Note: the PDK is modified. The flow below ran on ASAP7 with modified .lib files, in which the cells' delays, pin capacitances and power were randomly rescaled. The results are therefore not those of the original ASAP7. The other PDK files (.lef, .gds, wire RC) are unchanged.

`src/rtl/snn_input_pkg.sv`:
```
// Shared constants and loader state encoding for the SNN input-pixel memory.
// Also used by the SNN core's input address sequencer.
package snn_input_pkg;

  localparam int SNN_NUM_PIXELS       = 784;
  localparam int SNN_PIX_ADDR_W       = 10;
  localparam int SNN_BYTES_PER_SAMPLE = SNN_NUM_PIXELS / 8;

  typedef enum logic [1:0] {
    IDLE  = 2'd0,
    LOAD  = 2'd1,
    CHECK = 2'd2,
    DONE  = 2'd3
  } loader_state_e;

  // Running checksum of the sample bytes (mod 256).
  function automatic logic [7:0] byte_sum_add(input logic [7:0] acc, input logic [7:0] data);
    return acc + data;
  endfunction

endpackage

```
`src/rtl/input_bit_ram.sv`:
```
// 1-bit x 2**ADDR_WIDTH pixel RAM: one write port, one registered read port.
// Read-before-write on a same-address collision; contents are never reset.
module input_bit_ram #(
  parameter int ADDR_WIDTH = 10
) (
  input  logic                  clk,
  input  logic                  rst_n,
  input  logic                  we,
  input  logic [ADDR_WIDTH-1:0] waddr,
  input  logic                  wdata,
  input  logic [ADDR_WIDTH-1:0] raddr,
  output logic                  rq
);

  localparam int DEPTH = 2 ** ADDR_WIDTH;

  logic mem [0:DEPTH-1];

  always_ff @(posedge clk) begin
    if (we) begin
      mem[waddr] <= wdata;
    end
  end

  // Only the output register is cleared; the array itself keeps its contents.
  always_ff @(posedge clk or negedge rst_n) begin
    if (!rst_n) begin
      rq <= 1'b0;
    end else begin
      rq <= mem[raddr];
    end
  end

endmodule

```
`src/rtl/input_sample_loader.sv`:
```
// Writer side of the 1-bit SNN input-pixel memory: unpacks a byte stream, LSB first, into the RAM.
// Define LOADER_CHECKSUM_EN to accept and verify a trailing mod-256 checksum byte.
module input_sample_loader
  import snn_input_pkg::*;
#(
  parameter int ADDR_WIDTH = SNN_PIX_ADDR_W,
  parameter int NUM_PIXELS = SNN_NUM_PIXELS
) (
  input  logic                  clk,
  input  logic                  rst_n,
  input  logic                  start,
  input  logic [7:0]            in_data,
  input  logic                  in_valid,
  output logic                  in_ready,
  output logic                  busy,
  output logic                  done,
  output logic                  err,
  input  logic [ADDR_WIDTH-1:0] rd_addr,
  output logic                  rd_q
);

  localparam logic [ADDR_WIDTH-1:0] LAST_PIX = ADDR_WIDTH'(NUM_PIXELS - 1);

  loader_state_e         state_q;
  logic [7:0]            shift_q;
  logic [3:0]            bit_cnt_q;
  logic [ADDR_WIDTH-1:0] pix_cnt_q;
  logic                  accept;
  logic                  ram_we;

`ifdef LOADER_CHECKSUM_EN
  logic [7:0] sum_q;
  logic       err_q;
  assign err = err_q;
`else
  assign err = 1'b0;
`endif

  // bit_cnt_q counts bits still waiting in the shifter; zero means it is empty.
  assign in_ready = ((state_q == LOAD) && (bit_cnt_q == 4'd0)) || (state_q == CHECK);
  assign accept   = in_valid && in_ready;
  assign ram_we   = (state_q == LOAD) && (bit_cnt_q != 4'd0);
  assign busy     = (state_q == LOAD) || (state_q == CHECK);
  assign done     = (state_q == DONE);

  always_ff @(posedge clk or negedge rst_n) begin
    if (!rst_n) begin
      state_q   <= IDLE;
      shift_q   <= '0;
      bit_cnt_q <= '0;
      pix_cnt_q <= '0;
`ifdef LOADER_CHECKSUM_EN
      sum_q     <= '0;
      err_q     <= 1'b0;
`endif
    end else begin
      case (state_q)
        IDLE, DONE: begin
          if (start) begin
            state_q   <= LOAD;
            bit_cnt_q <= '0;
            pix_cnt_q <= '0;
`ifdef LOADER_CHECKSUM_EN
            sum_q     <= '0;
            err_q     <= 1'b0;
`endif
          end
        end
        LOAD: begin
          if (ram_we) begin
            shift_q   <= {1'b0, shift_q[7:1]};
            bit_cnt_q <= bit_cnt_q - 4'd1;
            pix_cnt_q <= pix_cnt_q + ADDR_WIDTH'(1);
            if (pix_cnt_q == LAST_PIX) begin
`ifdef LOADER_CHECKSUM_EN
              state_q <= CHECK;
`else
              state_q <= DONE;
`endif
            end
          end else if (accept) begin
            shift_q   <= in_data;
            bit_cnt_q <= 4'd8;
`ifdef LOADER_CHECKSUM_EN
            sum_q     <= byte_sum_add(sum_q, in_data);
`endif
          end
        end
        CHECK: begin
`ifdef LOADER_CHECKSUM_EN
          if (accept) begin
            err_q   <= (in_data != sum_q);
            state_q <= DONE;
          end
`else
          state_q <= DONE;
`endif
        end
        default: state_q <= IDLE;
      endcase
    end
  end

  input_bit_ram #(
    .ADDR_WIDTH(ADDR_WIDTH)
  ) u_ram (
    .clk  (clk),
    .rst_n(rst_n),
    .we   (ram_we),
    .waddr(pix_cnt_q),
    .wdata(shift_q[0]),
    .raddr(rd_addr),
    .rq   (rd_q)
  );

endmodule

```
`config.mk`:
```
export PLATFORM = asap7
export DESIGN_NAME = input_sample_loader
export DESIGN_NICKNAME = d
export VERILOG_FILES = /design/src/rtl/snn_input_pkg.sv /design/src/rtl/input_bit_ram.sv /design/src/rtl/input_sample_loader.sv
export SDC_FILE = /design/constraint.sdc
export NUM_CORES = 1
export LEC_CHECK = 0
export BUFFER_PORTS_ARGS = -buffer_cell BUFx2_ASAP7_75t_R
export CORE_MARGIN = 2
export CORE_UTILIZATION = 60
export CORNER = TC
export DETAILED_ROUTE_END_ITERATION = 10
export PLACE_DENSITY = 0.78
export SLEW_MARGIN = 20
export SYNTH_ARGS = -nofsm -noshare
export SYNTH_HDL_FRONTEND = slang
export SYNTH_SLANG_ARGS = --single-unit
export TC_NLDM_LIB_FILES = /design/modified/asap7sc7p5t_AO_RVT_TT_nldm_211120.lib /design/modified/asap7sc7p5t_INVBUF_RVT_TT_nldm_220122.lib /design/modified/asap7sc7p5t_OA_RVT_TT_nldm_211120.lib /design/modified/asap7sc7p5t_SIMPLE_RVT_TT_nldm_211120.lib /design/modified/asap7sc7p5t_SEQ_RVT_TT_nldm_220123.lib
```
`constraint.sdc`:
```
# times in ps, capacitances in fF
create_clock -name clk -period 380 [get_ports clk]
set_input_delay 0 -clock clk [delete_from_list [all_inputs] [get_ports clk]]
set_output_delay 0 -clock clk [all_outputs]
set_load 2 [all_outputs]
```
`asap7_excerpts/config.mk`:
```
# Some lines of asap7/config.mk
# A value set with ?= is a default, which the design's own settings replace.
export DONT_USE_CELLS          = *x1p*_ASAP7* *xp*_ASAP7*
export DONT_USE_CELLS          += SDF* ICG*
export IO_PLACER_H             ?= M4
export IO_PLACER_V             ?= M5
export PLACE_DENSITY ?= 0.60
export MIN_ROUTING_LAYER       ?= M2
export MIN_CLK_ROUTING_LAYER   ?= M4
export MAX_ROUTING_LAYER       ?= M7
```
`asap7_excerpts/tech.lef`:
```
# Some lines of asap7/lef/asap7_tech_1x_201209.lef
LAYER M2
  TYPE ROUTING ;
  DIRECTION HORIZONTAL ;
  WIDTH 0.018 ;
  PITCH 0.045 0.036 ;
END M2
LAYER M3
  TYPE ROUTING ;
  DIRECTION VERTICAL ;
  PITCH 0.036 ;
  WIDTH 0.018 ;
END M3
LAYER M4
  TYPE ROUTING ;
  DIRECTION HORIZONTAL ;
  PITCH 0.048 ;
  WIDTH 0.024 ;
END M4
LAYER M5
  TYPE ROUTING ;
  DIRECTION VERTICAL ;
  PITCH 0.048 ;
  WIDTH 0.024 ;
END M5
LAYER M6
  TYPE ROUTING ;
  DIRECTION HORIZONTAL ;
  PITCH 0.064 ;
  WIDTH 0.032 ;
END M6
LAYER M7
  TYPE ROUTING ;
  DIRECTION VERTICAL ;
  PITCH 0.064 ;
  WIDTH 0.032 ;
  TYPE ROUTING ;
  DIRECTION VERTICAL ;
END M7
# Some lines of asap7/lef/asap7sc7p5t_28_R_1x_220121a.lef
SITE asap7sc7p5t
  CLASS CORE ;
  SIZE 0.054 BY 0.270 ;
END asap7sc7p5t
```
`asap7_excerpts/setRC.tcl`:
```
# Some lines of asap7/setRC.tcl
# kohm/um and fF/um, for estimates until the routed wires are extracted.
set_layer_rc -layer M2 -resistance 4.62311E-02 -capacitance 1.84542E-01
set_layer_rc -layer M3 -resistance 3.63251E-02 -capacitance 1.53955E-01
set_layer_rc -layer M4 -resistance 2.03083E-02 -capacitance 1.89434E-01
set_layer_rc -layer M5 -resistance 1.93005E-02 -capacitance 1.71593E-01
set_layer_rc -layer M6 -resistance 1.18619E-02 -capacitance 1.76146E-01
set_layer_rc -layer M7 -resistance 1.25311E-02 -capacitance 1.47030E-01
set_wire_rc -signal -resistance 3.23151E-02 -capacitance 1.73323E-01
set_wire_rc -clock -resistance 5.13971E-02 -capacitance 1.44549E-01
```
`asap7_excerpts/modified/cells.lib`:
```
/* modified .lib: these are not the original PDK's values */
/* Excerpt of the modified library that the flow read. It holds, for a selection of cell families,
   the type with the most instances after synthesis (run 1). It also covers part of the worst setup
   path after synthesis (run 1). Delay tables are given for some arcs of that path, cut to the rows
   and columns near its slews and loads. The other tables are samples, cut to their first index
   points. Units and nominal conditions, the same in each file, are given once. Other cells,
   attributes and tables are omitted. */
/* /design/modified/asap7sc7p5t_AO_RVT_TT_nldm_211120.lib (modified) */
library (asap7sc7p5t_AO_RVT_TT_nldm_211120) {
  delay_model : table_lookup;
  capacitive_load_unit (1,ff);
  leakage_power_unit : "1pW";
  time_unit : "1ps";
  voltage_unit : "1V";
  input_threshold_pct_fall : 50;
  input_threshold_pct_rise : 50;
  nom_voltage : 0.7;
  output_threshold_pct_fall : 50;
  output_threshold_pct_rise : 50;
  slew_lower_threshold_pct_fall : 10;
  slew_lower_threshold_pct_rise : 10;
  slew_upper_threshold_pct_fall : 90;
  slew_upper_threshold_pct_rise : 90;
  lu_table_template (delay_template_7x7_x1) {
    variable_1 : input_net_transition;
    variable_2 : total_output_net_capacitance;
  }
  cell (AO21x1_ASAP7_75t_R) {
    area : 0.08748;
    leakage_power () {
      value : 88.5731;
    }
    pin (Y) {
      direction : output;
      function : "(A1 * A2) + (B)";
      max_capacitance : 46.08;
      timing () {
        related_pin : "A1";
        timing_sense : positive_unate;
        timing_type : combinational;
        cell_rise (delay_template_7x7_x1) {
          index_1 ("5, 10");
          index_2 ("0.72, 1.44, 2.88");
          values ( \
            "20.0259, 23.9565, 31.0987", \
            "21.3566, 25.2852, 32.421" \
          );
        }
      }
    }
    pin (A1) {
      direction : input;
      capacitance : 0.494862;
    }
    pin (A2) {
      direction : input;
      capacitance : 0.507318;
    }
    pin (B) {
      direction : input;
      capacitance : 0.507956;
    }
  }
}
/* /design/modified/asap7sc7p5t_INVBUF_RVT_TT_nldm_220122.lib (modified) */
library (asap7sc7p5t_INVBUF_RVT_TT_nldm_211120) {
  lu_table_template (delay_template_7x7_x1) {
    variable_1 : input_net_transition;
    variable_2 : total_output_net_capacitance;
  }
  cell (BUFx2_ASAP7_75t_R) {
    area : 0.0729;
    leakage_power () {
      value : 98.2267;
    }
    pin (Y) {
      direction : output;
      function : "A";
      max_capacitance : 92.16;
      timing () {
        related_pin : "A";
        timing_sense : positive_unate;
        timing_type : combinational;
        cell_fall (delay_template_7x7_x1) {
          index_1 ("5, 10, 20");
          index_2 ("1.44, 2.88, 5.76, 11.52");
          values ( \
            "18.6537, 21.7329, 27.0483, 36.8233", \
            "20.3558, 23.4569, 28.773, 38.5485", \
            "24.0726, 27.0873, 32.3357, 42.2142" \
          );
        }
      }
    }
    pin (A) {
      direction : input;
      capacitance : 0.528936;
    }
  }
  cell (INVx1_ASAP7_75t_R) {
    area : 0.04374;
    leakage_power () {
      value : 77.7614;
    }
    pin (Y) {
      direction : output;
      function : "!A";
      max_capacitance : 46.08;
      timing () {
        related_pin : "A";
        timing_sense : negative_unate;
        timing_type : combinational;
        cell_rise (delay_template_7x7_x1) {
          index_1 ("5, 10, 20");
          index_2 ("0.72, 1.44");
          values ( \
            "8.63394, 12.3016", \
            "10.8742, 14.5199", \
            "14.4915, 19.0857" \
          );
        }
      }
    }
    pin (A) {
      direction : input;
      capacitance : 0.557935;
    }
  }
}
/* /design/modified/asap7sc7p5t_OA_RVT_TT_nldm_211120.lib (modified) */
library (asap7sc7p5t_OA_RVT_TT_nldm_211120) {
  lu_table_template (delay_template_7x7_x1) {
    variable_1 : input_net_transition;
    variable_2 : total_output_net_capacitance;
  }
  power_lut_template (power_template_7x7_x1) {
    variable_1 : input_transition_time;
    variable_2 : total_output_net_capacitance;
  }
  cell (OA21x2_ASAP7_75t_R) {
    area : 0.10206;
    leakage_power () {
      value : 208.052;
    }
    pin (Y) {
      direction : output;
      function : "(A1 * B) + (A2 * B)";
      max_capacitance : 92.16;
      timing () {
        related_pin : "A1";
        timing_sense : positive_unate;
        timing_type : combinational;
        cell_rise (delay_template_7x7_x1) {
          index_1 ("5, 10");
          index_2 ("1.44, 2.88");
          values ( \
            "20.1935, 23.7242", \
            "21.6495, 25.1778" \
          );
        }
      }
      internal_power () {
        related_pin : "B";
        when : "(!A1 * A2)";
        rise_power (power_template_7x7_x1) {
          index_1 ("5, 10");
          index_2 ("1.44, 2.88");
          values ( \
            "0.127008, 0.133145", \
            "0.1243, 0.130253" \
          );
        }
      }
    }
    pin (A1) {
      direction : input;
      capacitance : 0.460388;
    }
    pin (A2) {
      direction : input;
      capacitance : 0.48546;
    }
    pin (B) {
      direction : input;
      capacitance : 0.475303;
    }
  }
}
/* /design/modified/asap7sc7p5t_SIMPLE_RVT_TT_nldm_211120.lib (modified) */
library (asap7sc7p5t_SIMPLE_RVT_TT_nldm_211120) {
  lu_table_template (delay_template_7x7_x1) {
    variable_1 : input_net_transition;
    variable_2 : total_output_net_capacitance;
  }
  power_lut_template (power_template_7x7_x1) {
    variable_1 : input_transition_time;
    variable_2 : total_output_net_capacitance;
  }
  cell (AND3x1_ASAP7_75t_R) {
    area : 0.08748;
    leakage_power () {
      value : 83.6308;
    }
    pin (Y) {
      direction : output;
      function : "(A * B * C)";
      max_capacitance : 46.08;
      timing () {
        related_pin : "A";
        timing_sense : positive_unate;
        timing_type : combinational;
        cell_rise (delay_template_7x7_x1) {
          index_1 ("40, 80, 160");
          index_2 ("0.72, 1.44, 2.88");
          values ( \
            "33.7224, 37.8985, 45.0262", \
            "40.9044, 45.0889, 52.275", \
            "51.0426, 55.377, 62.6542" \
          );
        }
      }
      internal_power () {
        related_pin : "C";
        rise_power (power_template_7x7_x1) {
          index_1 ("5, 10");
          index_2 ("0.72, 1.44");
          values ( \
            "0.0836503, 0.0872993", \
            "0.0808996, 0.0843813" \
          );
        }
      }
    }
    pin (A) {
      direction : input;
      capacitance : 0.465906;
    }
    pin (B) {
      direction : input;
      capacitance : 0.436882;
    }
    pin (C) {
      direction : input;
      capacitance : 0.436309;
    }
  }
  cell (NAND2x1_ASAP7_75t_R) {
    area : 0.08748;
    leakage_power () {
      value : 66.6019;
    }
    pin (Y) {
      direction : output;
      function : "(!A) + (!B)";
      max_capacitance : 46.08;
      timing () {
        related_pin : "A";
        timing_sense : negative_unate;
        timing_type : combinational;
        cell_rise (delay_template_7x7_x1) {
          index_1 ("5, 10, 20");
          index_2 ("0.72, 1.44, 2.88");
          values ( \
            "11.1035, 14.2752, 20.4614", \
            "12.939, 16.2148, 22.3803", \
            "16.8532, 20.0673, 26.3093" \
          );
        }
      }
    }
    pin (A) {
      direction : input;
      capacitance : 1.0793;
    }
    pin (B) {
      direction : input;
      capacitance : 1.07946;
    }
  }
  cell (NOR2x1_ASAP7_75t_R) {
    area : 0.08748;
    leakage_power () {
      value : 86.1659;
    }
    pin (Y) {
      direction : output;
      function : "(!A * !B)";
      max_capacitance : 46.08;
      timing () {
        related_pin : "A";
        timing_sense : negative_unate;
        timing_type : combinational;
        cell_rise (delay_template_7x7_x1) {
          index_1 ("5, 10, 20");
          index_2 ("0.72, 1.44");
          values ( \
            "11.1104, 14.469", \
            "12.9104, 16.2955", \
            "15.7682, 19.535" \
          );
        }
      }
      timing () {
        related_pin : "B";
        timing_sense : negative_unate;
        timing_type : combinational;
        cell_fall (delay_template_7x7_x1) {
          index_1 ("20, 40");
          index_2 ("0.72, 1.44");
          values ( \
            "13.6681, 17.3559", \
            "17.8756, 22.902" \
          );
        }
      }
    }
    pin (A) {
      direction : input;
      capacitance : 0.741006;
    }
    pin (B) {
      direction : input;
      capacitance : 0.752713;
    }
  }
  cell (OR2x2_ASAP7_75t_R) {
    area : 0.08748;
    leakage_power () {
      value : 124.654;
    }
    pin (Y) {
      direction : output;
      function : "(A) + (B)";
      max_capacitance : 92.16;
      timing () {
        related_pin : "B";
        timing_sense : positive_unate;
        timing_type : combinational;
        cell_rise (delay_template_7x7_x1) {
          index_1 ("10, 20");
          index_2 ("2.88, 5.76");
          values ( \
            "22.3474, 28.2445", \
            "25.509, 31.3894" \
          );
        }
      }
    }
    pin (A) {
      direction : input;
      capacitance : 0.53712;
    }
    pin (B) {
      direction : input;
      capacitance : 0.55201;
    }
  }
  cell (TIEHIx1_ASAP7_75t_R) {
    area : 0.04374;
    leakage_power () {
      value : 0.868065;
    }
    pin (H) {
      direction : output;
      function : "1";
    }
  }
  cell (XNOR2x2_ASAP7_75t_R) {
    area : 0.16038;
    leakage_power () {
      value : 189.23;
    }
    pin (Y) {
      direction : output;
      function : "(A * B) + (!A * !B)";
      max_capacitance : 92.16;
      timing () {
        related_pin : "A";
        timing_sense : positive_unate;
        timing_type : combinational;
        when : "B";
        cell_rise (delay_template_7x7_x1) {
          index_1 ("5, 10");
          index_2 ("1.44, 2.88");
          values ( \
            "15.6409, 18.2805", \
            "16.4655, 19.1048" \
          );
        }
      }
    }
    pin (A) {
      direction : input;
      capacitance : 0.933749;
    }
    pin (B) {
      direction : input;
      capacitance : 0.902734;
    }
  }
}
/* /design/modified/asap7sc7p5t_SEQ_RVT_TT_nldm_220123.lib (modified) */
library (asap7sc7p5t_SEQ_RVT_TT_nldm_220123) {
  lu_table_template (delay_template_7x7) {
    variable_1 : input_net_transition;
    variable_2 : total_output_net_capacitance;
  }
  power_lut_template (passive_power_template_7x1) {
    variable_1 : input_transition_time;
  }
  cell (DFFASRHQNx1_ASAP7_75t_R) {
    area : 0.37908;
    pin (QN) {
      direction : output;
      function : "IQN";
      max_capacitance : 46.08;
      timing () {
        related_pin : "CLK";
        timing_sense : non_unate;
        timing_type : rising_edge;
        cell_rise (delay_template_7x7) {
          index_1 ("5, 10, 20");
          index_2 ("1.44, 2.88, 5.76");
          values ( \
            "55.3431, 63.7016, 77.5265", \
            "57.0317, 65.3958, 79.2216", \
            "60.3369, 68.692, 82.5131" \
          );
        }
      }
    }
    pin (CLK) {
      direction : input;
      capacitance : 0.453641;
    }
    pin (D) {
      direction : input;
      capacitance : 0.550445;
    }
    pin (RESETN) {
      direction : input;
      capacitance : 0.724994;
    }
    pin (SETN) {
      direction : input;
      capacitance : 1.05786;
    }
    ff (IQN,IQNN) {
      clear : "!SETN";
      clocked_on : "CLK";
      next_state : "!D";
      preset : "!RESETN";
    }
  }
  cell (DFFHQNx1_ASAP7_75t_R) {
    area : 0.2916;
    leakage_power () {
      value : 236.629;
    }
    pin (QN) {
      direction : output;
      function : "IQN";
      max_capacitance : 46.08;
    }
    pin (CLK) {
      direction : input;
      capacitance : 0.465241;
      internal_power () {
        when : "(!D * !QN)";
        fall_power (passive_power_template_7x1) {
          index_1 ("5, 10");
          values ( \
            "0.499238, 0.496252" \
          );
        }
      }
    }
    pin (D) {
      direction : input;
      capacitance : 0.547646;
    }
    ff (IQN,IQNN) {
      clocked_on : "CLK";
      next_state : "!D";
    }
  }
}
```
# results with the modified .lib
# Use of the excerpt's cells after synthesis (run 1)

Cells by type:

| library cell                  | count | area (sq um) |
|---|---|---|
| AND3x1                        | 1054  | 92.204 |
| NOR2x1                        | 1047  | 91.592 |
| OA21x2                        | 1027  | 104.816 |
| DFFHQNx1                      | 1024  | 298.598 |
| BUFx2                         | 687   | 50.082 |
| NAND2x1                       | 268   | 23.445 |
| INVx1                         | 207   | 9.054 |
| AO21x1                        | 189   | 16.534 |
| OR2x2                         | 179   | 15.659 |
| DFFASRHQNx1                   | 25    | 9.477 |
| XNOR2x2                       | 3     | 0.481 |
| TIEHIx1                       | 1     | 0.044 |
| types not in the excerpt (29) | 990   | 117.573 |
| all cells                     | 6701  | 829.558 |

# Worst setup path after synthesis (run 1), arc by arc

OpenSTA, ideal clock, no wires.

Kind: reg-to-reg
Clock arrival at the launching flip-flop: 0.0 ps

Arc by arc:

| library cell | arc       | transitions  | input slew (ps) | output load (fF) | cell delay (ps) | output arrival (ps) |
|---|---|---|---|---|---|---|
| DFFASRHQNx1  | CLK to QN | rise to rise | 0.0             | 3.21             | 63.6            | 63.6 |
| AND3x1       | A to Y    | rise to rise | 41.2            | 1.40             | 37.9            | 101.4 |
| AND2x2       | B to Y    | rise to rise | 21.0            | 2.89             | 30.5            | 131.9 |
| OR2x2        | B to Y    | rise to rise | 19.9            | 4.08             | 27.9            | 159.8 |
| NOR2x1       | B to Y    | rise to fall | 21.8            | 1.28             | 17.0            | 176.8 |
| AND3x1       | C to Y    | fall to fall | 26.3            | 0.53             | 23.4            | 200.3 |
| BUFx2        | A to Y    | fall to fall | 8.9             | 6.39             | 29.5            | 229.7 |
| AND2x2       | B to Y    | fall to fall | 25.9            | 2.44             | 31.0            | 260.7 |
| BUFx2        | A to Y    | fall to fall | 14.9            | 4.26             | 27.8            | 288.5 |
| AND3x1       | C to Y    | fall to fall | 19.0            | 0.74             | 22.1            | 310.6 |
| NOR2x1       | A to Y    | fall to rise | 9.4             | 0.55             | 11.9            | 322.5 |

Data arrival time: 322.5 ps
Data required time: 360.1 ps
Slack: 37.6 ps

# results with the modified .lib
==> flow_metrics.tcl, run 1 <==
set metrics [dict create \
    arrival_ps 472 \
    clkLatencyLatePin_ps 116 \
    io_pins 27 \
    ys_warn_count 1 \
    worstPathBufferInverterCount 3 \
    core_area_um2 1372 \
    hpwl_um 15040 \
    place_worst_setup_slack_ps -13.72 \
    die_w_um 41.18 \
    grt_pass1_wl_um 35100 \
    path_cells "INVx2 > NAND2x1 > OR2x6 > NOR2x1 > AND3x1 > BUFx6f > NAND2x1 > BUFx6f > OA21x2 > NOR2x1" \
    rsz0062_at_grt "false" \
    end_kind "flop" \
    r2r-start "state_q[0]" \
    finalCriticalPeriod_ps 376.5 \
    dieArea_um2 1696 \
    critical-path-max-stage-delay_ps 67 \
    final_util_pct 62.77 \
    critPathLaunch "state_q[0]" \
    cellLeakagePower_uw 0.8316 \
    cts_buffers 56 \
    yosys.cell_count.top_type "AND3x1" \
    violations "max-slew violations" \
    cts-htree-levels 2 \
    ys_top_cells_by_count "AND3x1, NOR2x1, OA21x2, DFFHQNx1, BUFx2" \
    drt_iter0_drc 2122 \
    ant_nets 0 \
    overflow 0 \
    powerDensity_nw_per_um2 10710 \
    max_slew_margin_pct -0.7439 \
    drt-pass1-iter-count 5 \
    yosys_most_used_dff "DFFHQNx1" \
    fmax_mhz 2656 \
    final.setup.tns_ps 0 \
    cts_tree "built" \
    clk_pin_slew_ps 20 \
    rows 137 \
    crit_slowest_cell "DFFASRHQNx1" \
    tightest_slew_ps 322.4 \
    start_util_pct 60.45 \
    globalplace.congestion 0.6309 \
    critPathKind "reg -> reg" \
    ir_drop_mv 6.120 \
    skew_ps 15.40 \
    maxCapViolCount 0 \
    vias_per_cell 9.334 \
    drt-total-wl_um 25100 \
    layout_setup_ws_ps 3.533 \
    ys_types 41 \
    cts_root_buf "BUFx8" \
    hold_viol 0 \
    synth-seq-cells 1049 \
    yosysSeqAreaShare_pct 37.14 \
    startpoint_type "flop" \
    required_ps 475 \
    netlist.area_leader.share_pct 35.99 \
    slew_viol_final 9 \
    syn-cell-area_um2 829.6 \
    wire_per_inst_um 3.632 \
    synthTopCellsByArea "DFFHQNx1, OA21x2, AND3x1, NOR2x1, BUFx2" \
    total_power_uw 9227 \
    hp-class "in -> async" \
    avgSynthCellArea_um2 0.1238 \
    placed_cells 6734 \
    grt_max_degree 151 \
    die_h_um 41.18 \
    syn_inst 6701 \
    crit_family "simple AND/OR/NAND/NOR gates" \
    critPathMaxFanout 32 \
    vias 64500 \
    io_buffers 25 \
    track_usage_pct 16.85 \
    min_period_over_period_pct 99.07 \
    outcome "finished with violations" \
    fin_nets 6542 \
    yosysTopAreaCell "DFFHQNx1" \
    drcViolationCount 0 \
    grt_pass1_vias 54180 \
    async_reset_ff_share_pct 2.383 \
    syn2layout_area_growth_pct 3.839 \
    fin_cells 6910 \
    clock_sinks 1049 \
    cts.path.max_buffers 3 \
    setup-violations-final 0 \
    antennaDiodeCount 0 \
    drive_gt1_share_pct 36.46 \
]
-- worst register-to-register path, stage by stage (launching register included) --
cell,delay [ps]
DFFASRHQNx1,67
INVx2,20
NAND2x1,23
OR2x6,36
NOR2x1,18
AND3x1,33
BUFx6f,26
NAND2x1,34
BUFx6f,28
OA21x2,58
NOR2x1,11
-- where the power goes --
| group | switching (uW) | internal, uW | total, uW |
|---|---|---|---|
| logic | 1920 | 1020 | 2940 |
| clock network | 1200 | 1490 | 2700 |
| registers | 204 | 3390 | 3590 |
-- layout by cell type (no fill, tap or decap), drive strengths merged --
master	n
AND2	241
AND3	1054
AND4	5
AND5	1
AO21	189
AO221	27
AO31	1
AO32	9
AO33	7
AOI21	12
AOI211	114
BUF	546
CKINVDC	1
DFFASRHQN	25
DFFHQN	1024
INV	234
NAND2	268
NAND3	1
NOR2	1048
OA21	1027
OA211	306
OA22	3
OA221	18
OA31	1
OA33	27
OAI21	75
OAI22	17
OR2	179
OR3	22
OR4	55
TIEHI	25
TIELO	1
XNOR2	3
XOR2	1
-- logic make-up after synthesis --
| family | Yosys count | share of synthesized area [%] |
|---|---|---|
| AO/OA/AOI/OAI | 1833 | 24.67 |
| flip-flops | 1049 | 37.14 |
| other | 2 | 0.01055 |
| XOR/XNOR | 4 | 0.07733 |
| AND/OR/NAND/NOR | 2874 | 30.44 |
| buffers and inverters | 939 | 7.666 |
-- layout make-up --
class	count	area, um2
well taps	343	10.00
clock inverters	25	2.435
multi-input cells	4711	458.9
inverters	210	9.521
flip-flops and latches	1049	308.1
clock buffers	80	21.05
repair buffers	466	50.27
fillers	6952	510.9
tie cells	26	1.137
-- routing by layer --
metal	wire length [um]	vias to the layer above	GRT usage, %
M5	737	30	3.126
M2	7495	34890	38.47
M4	4827	605	6.290
M3	11970	6459	34.09
M1	-	22500	-
M7	19	-	0.08782
M6	45	4	0.09281
-- final timing paths --
path	slack [ps]	cells past startpoint	end
max	4	10	u_ram.mem[893]
min	9	7	u_ram.rq
max reg2reg	4	10	u_ram.mem[893]
min reg2reg	63	2	u_ram.mem[77]
max in group asynchronous	329	7	shift_q[4]
min in group clk	15	9	shift_q[2]
-- state kept, by name (all words and copies together) (netlist names) --
name / flops
u_ram.mem: 1024
shift_q: 8
state_q: 2
pix_cnt_q: 10
u_ram.rq: 1
bit_cnt_q: 4
-- through the flow --
step	hold WS [ps]	instance area (um2)
floorplan	-20.74	830.6
global placement	26.05	831.6
detailed placement	26.45	831.6
CTS	0.06604	860.6
global route	4.787	861.4
finish	8.905	861.4
-- timing repair --
item,in CTS,in global routing
setup endpoints to repair,209,440
hold buffers,70,0
hold endpoints to repair,50,0
resized for setup,7,14
setup buffers,0,1
No activity file was read; power rests on OpenSTA's default activity.
==> run 2: changes to the inputs <==
- SYNTH_HIERARCHICAL: not set -> 1
- SYNTH_MINIMUM_KEEP_SIZE: not set -> 0
# results with the modified .lib
==> flow_metrics.tcl, run 2 <==
set metrics [dict create \
    drive_gt1_share_pct 30.38 \
    violations "negative setup slack" \
    grt_pass1_wl_um 29930 \
    fin_area_um2 879.1 \
    clkLatencyLatePin_ps 116 \
    top_regs "u_ram/mem x1024, pix_cnt_q x10, shift_q x8" \
    startpoint_type "flop" \
    syn_inst 6850 \
    arrival_ps 475 \
    antennaDiodeCount 0 \
    wl_m3_um 10080 \
    hold_viol 0 \
    io_pins 27 \
    syn-cell-area_um2 834.6 \
    hp-start "rd_addr[5]" \
    cts_root_buf "BUFx8" \
    setup-violations-final 3 \
    slew_viol_final 0 \
    cellLeakagePower_uw 0.7770 \
    synthTopCellsByArea "DFFHQNx1, AND3x1, AOI21x1, OR2x2, NAND2x1" \
    outcome "finished with violations" \
    cts-htree-levels 2 \
    finalCriticalPeriod_ps 380.4 \
    fin_nets 6751 \
    async_reset_ff_share_pct 2.383 \
    start_util_pct 60.65 \
    critPathMaxFanout 24 \
    required_ps 475 \
    total_power_uw 8717 \
    netlist.area_leader.share_pct 35.78 \
    tightest_slew_ps 211.6 \
    skew_ps 16.42 \
    avgSynthCellArea_um2 0.1218 \
    core_area_um2 1376 \
    clock_sinks 1049 \
    yosys.cell_count.top_type "AND3x1" \
    cts_tree "built" \
    grt_max_degree 114 \
    grt_pass1_vias 52060 \
    min_period_over_period_pct 100.1 \
    end_kind "flop" \
    yosys_most_used_dff "DFFHQNx1" \
    fmax_mhz 2629 \
    dieArea_um2 1705 \
    hp-class "in -> reg" \
    yosysTopAreaCell "DFFHQNx1" \
    r2r-start "bit_cnt_q[1]" \
    drt-pass1-iter-count 6 \
    syn2layout_area_growth_pct 5.328 \
    track_usage_pct 13.66 \
    postPlaceCellArea_um2 847.3 \
    ys_top_cells_by_count "AND3x1, DFFHQNx1, OR2x2, NAND2x1, AOI21x1" \
    die_w_um 41.30 \
    vias 61430 \
    final_util_pct 63.88 \
    largest-register "u_ram/mem" \
    overflow 0 \
    io_buffers 25 \
    wl_m2_um 6763 \
    max_slew_margin_pct 33.87 \
    ys_types 41 \
    m4_length_um 2945 \
    cts_buffers 57 \
    ys_warn_count 33 \
    drt_iter0_drc 1895 \
    ir_drop_mv 6.399 \
    drt-total-wl_um 20310 \
    rsz0062_at_grt "true" \
    layout_setup_ws_ps -0.3524 \
    yosysSeqAreaShare_pct 36.91 \
    critPathKind "reg -> reg" \
    hold_slack_ps 11.38 \
    wire_per_inst_um 2.854 \
    final.setup.tns_ps -0.4792 \
    die_h_um 41.30 \
    cts.path.max_buffers 3 \
    critPathLaunch "bit_cnt_q[1]" \
    hpwl_um 13400 \
    clk_pin_slew_ps 19 \
    globalplace.congestion 0.6089 \
    rows 137 \
    ant_nets 0 \
    largest_reg_flops 1024 \
    synth-seq-cells 1049 \
    vias_per_cell 8.630 \
    maxCapViolCount 0 \
    drcViolationCount 0 \
    final_common_cell "AND3x1" \
    powerDensity_nw_per_um2 9916 \
    final_cell_mix "AND3x1, DFFHQNx1, OR2x2, NAND2x1, AOI21x1" \
]
## run 2: layout make-up
cell class	instances	area, um2
Clock inverter	30	2.537
Timing Repair Buffer	535	63.70
Clock buffer	75	21.33
Tap cell	343	10.00
Sequential cell	1049	308.1
Tie cell	26	1.137
Multi-Input combinational cell	4668	454.8
Fill cell	6858	497.1
Inverter	392	17.48
## run 2: kinds of logic after synthesis
kind of cell              count (synthesis)  synth area share [%]
AOI/OAI and AO/OA                      1826                 24.48
xor gates and xnor gates                  3               0.05765
buffers and inverters                  1130                 8.649
DFF                                    1049                 36.91
other                                     3               0.01572
and+or+nand+nor                        2839                 29.89
## run 2: per-layer routing
metal	GRT usage, %	up-vias	share of wire (%)
M1	-	22930	-
M2	32.67	33540	33
M3	28.46	4570	50
M4	2.837	384	14
M5	2.228	2	2.6
M6	0	0	0.0098
M7	0	-	0
## run 2: path summary, 6_finish.rpt
path | endpoint | slack [ps] | depth (start not counted)
worst min-delay path | u_ram/rq | 11 | 5
worst min register to register | u_ram/mem[961] | 70 | 2
max in group asynchronous | shift_q[1] | 323 | 8
worst max-delay path | u_ram/mem[828] | -0.4 | 8
min in group asynchronous | bit_cnt_q[2] | 16 | 8
worst max register to register | u_ram/mem[828] | -0.4 | 8
## run 2: through the flow
stage	cells	setup slack [ps]
CTS	7109	0.8621
global placement	6928	-11.65
floorplan	6873	-12.94
finish	7118	-0.3524
global route	7118	-4.448
detailed placement	6928	-11.48
## run 2: critical path: stages, from the launching register on
cell and delay [ps]:
DFFASRHQNx1 60, AND4x1 28, OR3x2 37, INVx3 18, AND3x2 40, AND4x2 49
BUFx6f 27, AND3x1 40, AO21x1 20
## run 2: power by group
part / switching [uW] / total, uW / internal (uW)
Sequential: 165 / 3390 / 3230
Combinational: 1630 / 2600 / 971
Clock: 1190 / 2730 / 1530
## run 2: repair_timing
item	4_1_cts	5_1_grt
endpoints found under the hold margin	50	0
endpoints found under the setup margin	12	211
setup buffers	0	8
pin swaps	0	24
gates resized for setup	3	24
hold buffers	76	0
==> run 3: changes to the inputs <==
- CELL_PAD_IN_SITES_DETAIL_PLACEMENT: not set -> 1
- CELL_PAD_IN_SITES_GLOBAL_PLACEMENT: not set -> 2
- CORE_UTILIZATION: 60 -> 46
- PLACE_DENSITY: 0.78 -> 0.88
- clock period: 380 -> 480 ps (I/O delays scaled with it)
# results with the modified .lib
==> flow_metrics.tcl, run 3 (synthesis gave the netlist of run 2 again) <==
set metrics [dict create \
    outcome "finished clean" \
    drt_iter0_drc 1565 \
    syn2layout_area_growth_pct 2.895 \
    hpwl_um 13690 \
    fin_cells 7005 \
    hold_viol 0 \
    overflow 0 \
    wire_per_inst_um 3.217 \
    dieArea_um2 2171 \
    end_kind "flop" \
    worst-r2r-cell-count 9 \
    drcViolationCount 0 \
    cellLeakagePower_uw 0.7440 \
    skew_ps 15.88 \
    required_ps 576 \
    clock_sinks 1049 \
    ir_drop_mv 5.612 \
    finalCriticalPeriod_ps 455.3 \
    startpoint_type "flop" \
    comb_power_share_pct 28.5 \
    wl_m3_um 11250 \
    maxCapViolCount 0 \
    wl_m2_um 8751 \
    power_frac_seq_pct 39.0 \
    cts_root_buf "BUFx8" \
    ant_nets 0 \
    m4_length_um 2080 \
    drive_gt1_share_pct 28.42 \
    cts.path.max_buffers 3 \
    largest-register "u_ram/mem" \
    critPathMaxFanout 12 \
    vias 61670 \
    regArea_um2 308.1 \
    fmax_mhz 2196 \
    cts-resized-gates 0 \
    cts_tree "built" \
    largest_reg_flops 1024 \
    setup-violations-final 0 \
    die_h_um 46.60 \
    final.setup.tns_ps 0 \
    cts_buffers 60 \
    critPathKind "reg -> reg" \
    die_w_um 46.60 \
    placed_cells 6816 \
    clkLatencyLatePin_ps 119 \
    io_buffers 25 \
    drt-total-wl_um 22540 \
    p_switching_uw 2395 \
    r2r-end "u_ram/mem[328]" \
    io_pins 27 \
    grt_max_degree 136 \
    tightest_slew_ps 269.8 \
    hold_buffers 76 \
    final_cell_mix "AND3x1, DFFHQNx1, OR2x2, NAND2x1, AOI21x1" \
    swShare_pct 34.72 \
    rows 157 \
    fillers 11640 \
    top_regs "u_ram/mem x1024, pix_cnt_q x10, shift_q x8" \
    grt_pass1_wl_um 32760 \
    clk_pin_slew_ps 19 \
    core_area_um2 1801 \
    powerDensity_nw_per_um2 8032 \
    track_usage_pct 11.98 \
    power.share.clock_pct 32.5 \
    min_period_over_period_pct 94.86 \
    top_layer "M6" \
    cts_setup_buffers 0 \
    multi_input_area_um2 454.2 \
    cts-htree-levels 2 \
    r2r-start "bit_cnt_q[0]" \
    grt_pass1_vias 54720 \
    hp-class "in -> async" \
    endpoint "u_ram/mem[328]" \
    rsz0062_at_grt "false" \
    start_util_pct 46.33 \
    vias_per_cell 8.803 \
    p_int_uw 4503 \
    antennaDiodeCount 0 \
    globalplace.congestion 0.5713 \
    slew_viol_final 0 \
    final_common_cell "AND3x1" \
    critPathLaunch "bit_cnt_q[0]" \
    rrSetupSlack_ps 25 \
    fin_nets 6584 \
    max_slew_margin_pct 15.68 \
    arrival_ps 551 \
    drt-pass1-iter-count 4 \
]
## run 3: cell count changes in the layout (fill, tap and decap cells not counted), sizes merged
cell | before | now
BUF | 610 | 455
INV | 422 | 411
CKINVDC | 0 | 3
## run 3: power groups by stage
stage          clock (uW)  sequential (uW)  combinational (uW)
3_3_place_gp            0             2770                1880
2_1_floorplan           0             2750                1570
4_1_cts              2250             2690                1930
5_1_grt              2320             2700                2040
3_5_place_dp            0             2770                1900
6_report             2240             2690                1960
## run 3: worst min-delay path by stage
stage                         endpoint  slack, ps  cells after the start
after floorplan           bit_cnt_q[0]        -21                      0
after global placement        u_ram/rq         26                      1
after detailed placement      u_ram/rq         27                      1
after CTS                 pix_cnt_q[9]       0.08                      9
after global routing      pix_cnt_q[2]          9                      8
final                     pix_cnt_q[2]         18                      8
## run 3: critical path: stages (launching register included)
cell and delay [ps]:
DFFASRHQNx1 76, AND4x1 33, OR3x2 38, INVx2 20
INVx1 23, OR3x1 39, NOR2x1 87, BUFx6f 48
AND3x1 32, AO21x1 20
## run 3: per-stage QoR
step	total power, uW	setup WS, ps	instance area, um2	hold slack, ps	utilization, %
2_1_floorplan	4326	66.34	835.6	-20.74	-
3_3_place_gp	4644	9.631	827.4	26.21	45.93
3_5_place_dp	4666	12.24	827.4	27.34	45.93
4_1_cts	6876	30.38	858.4	0.07783	47.65
5_1_grt	7059	16.20	858.8	8.618	47.67
6_report	6898	24.66	858.8	17.78	47.67
## run 3: layer usage
| metal | track usage, % | up-vias |
|---|---|---|
| M1 | - | 22600 |
| M5 | 1.759 | 2 |
| M3 | 25.25 | 3229 |
| M7 | 0 | - |
| M6 | 0 | 0 |
| M2 | 29.10 | 35590 |
| M4 | 1.776 | 238 |
## run 3: layout make-up
cell class,instances,area share (%)
clock inverter,22,0.2937
multi-input combinational,4668,52.89
sequential,1049,35.87
timing repair buffer,365,4.776
clock buffer,90,2.671
tie,26,0.1324
inverter,392,2.027
tap,393,1.334
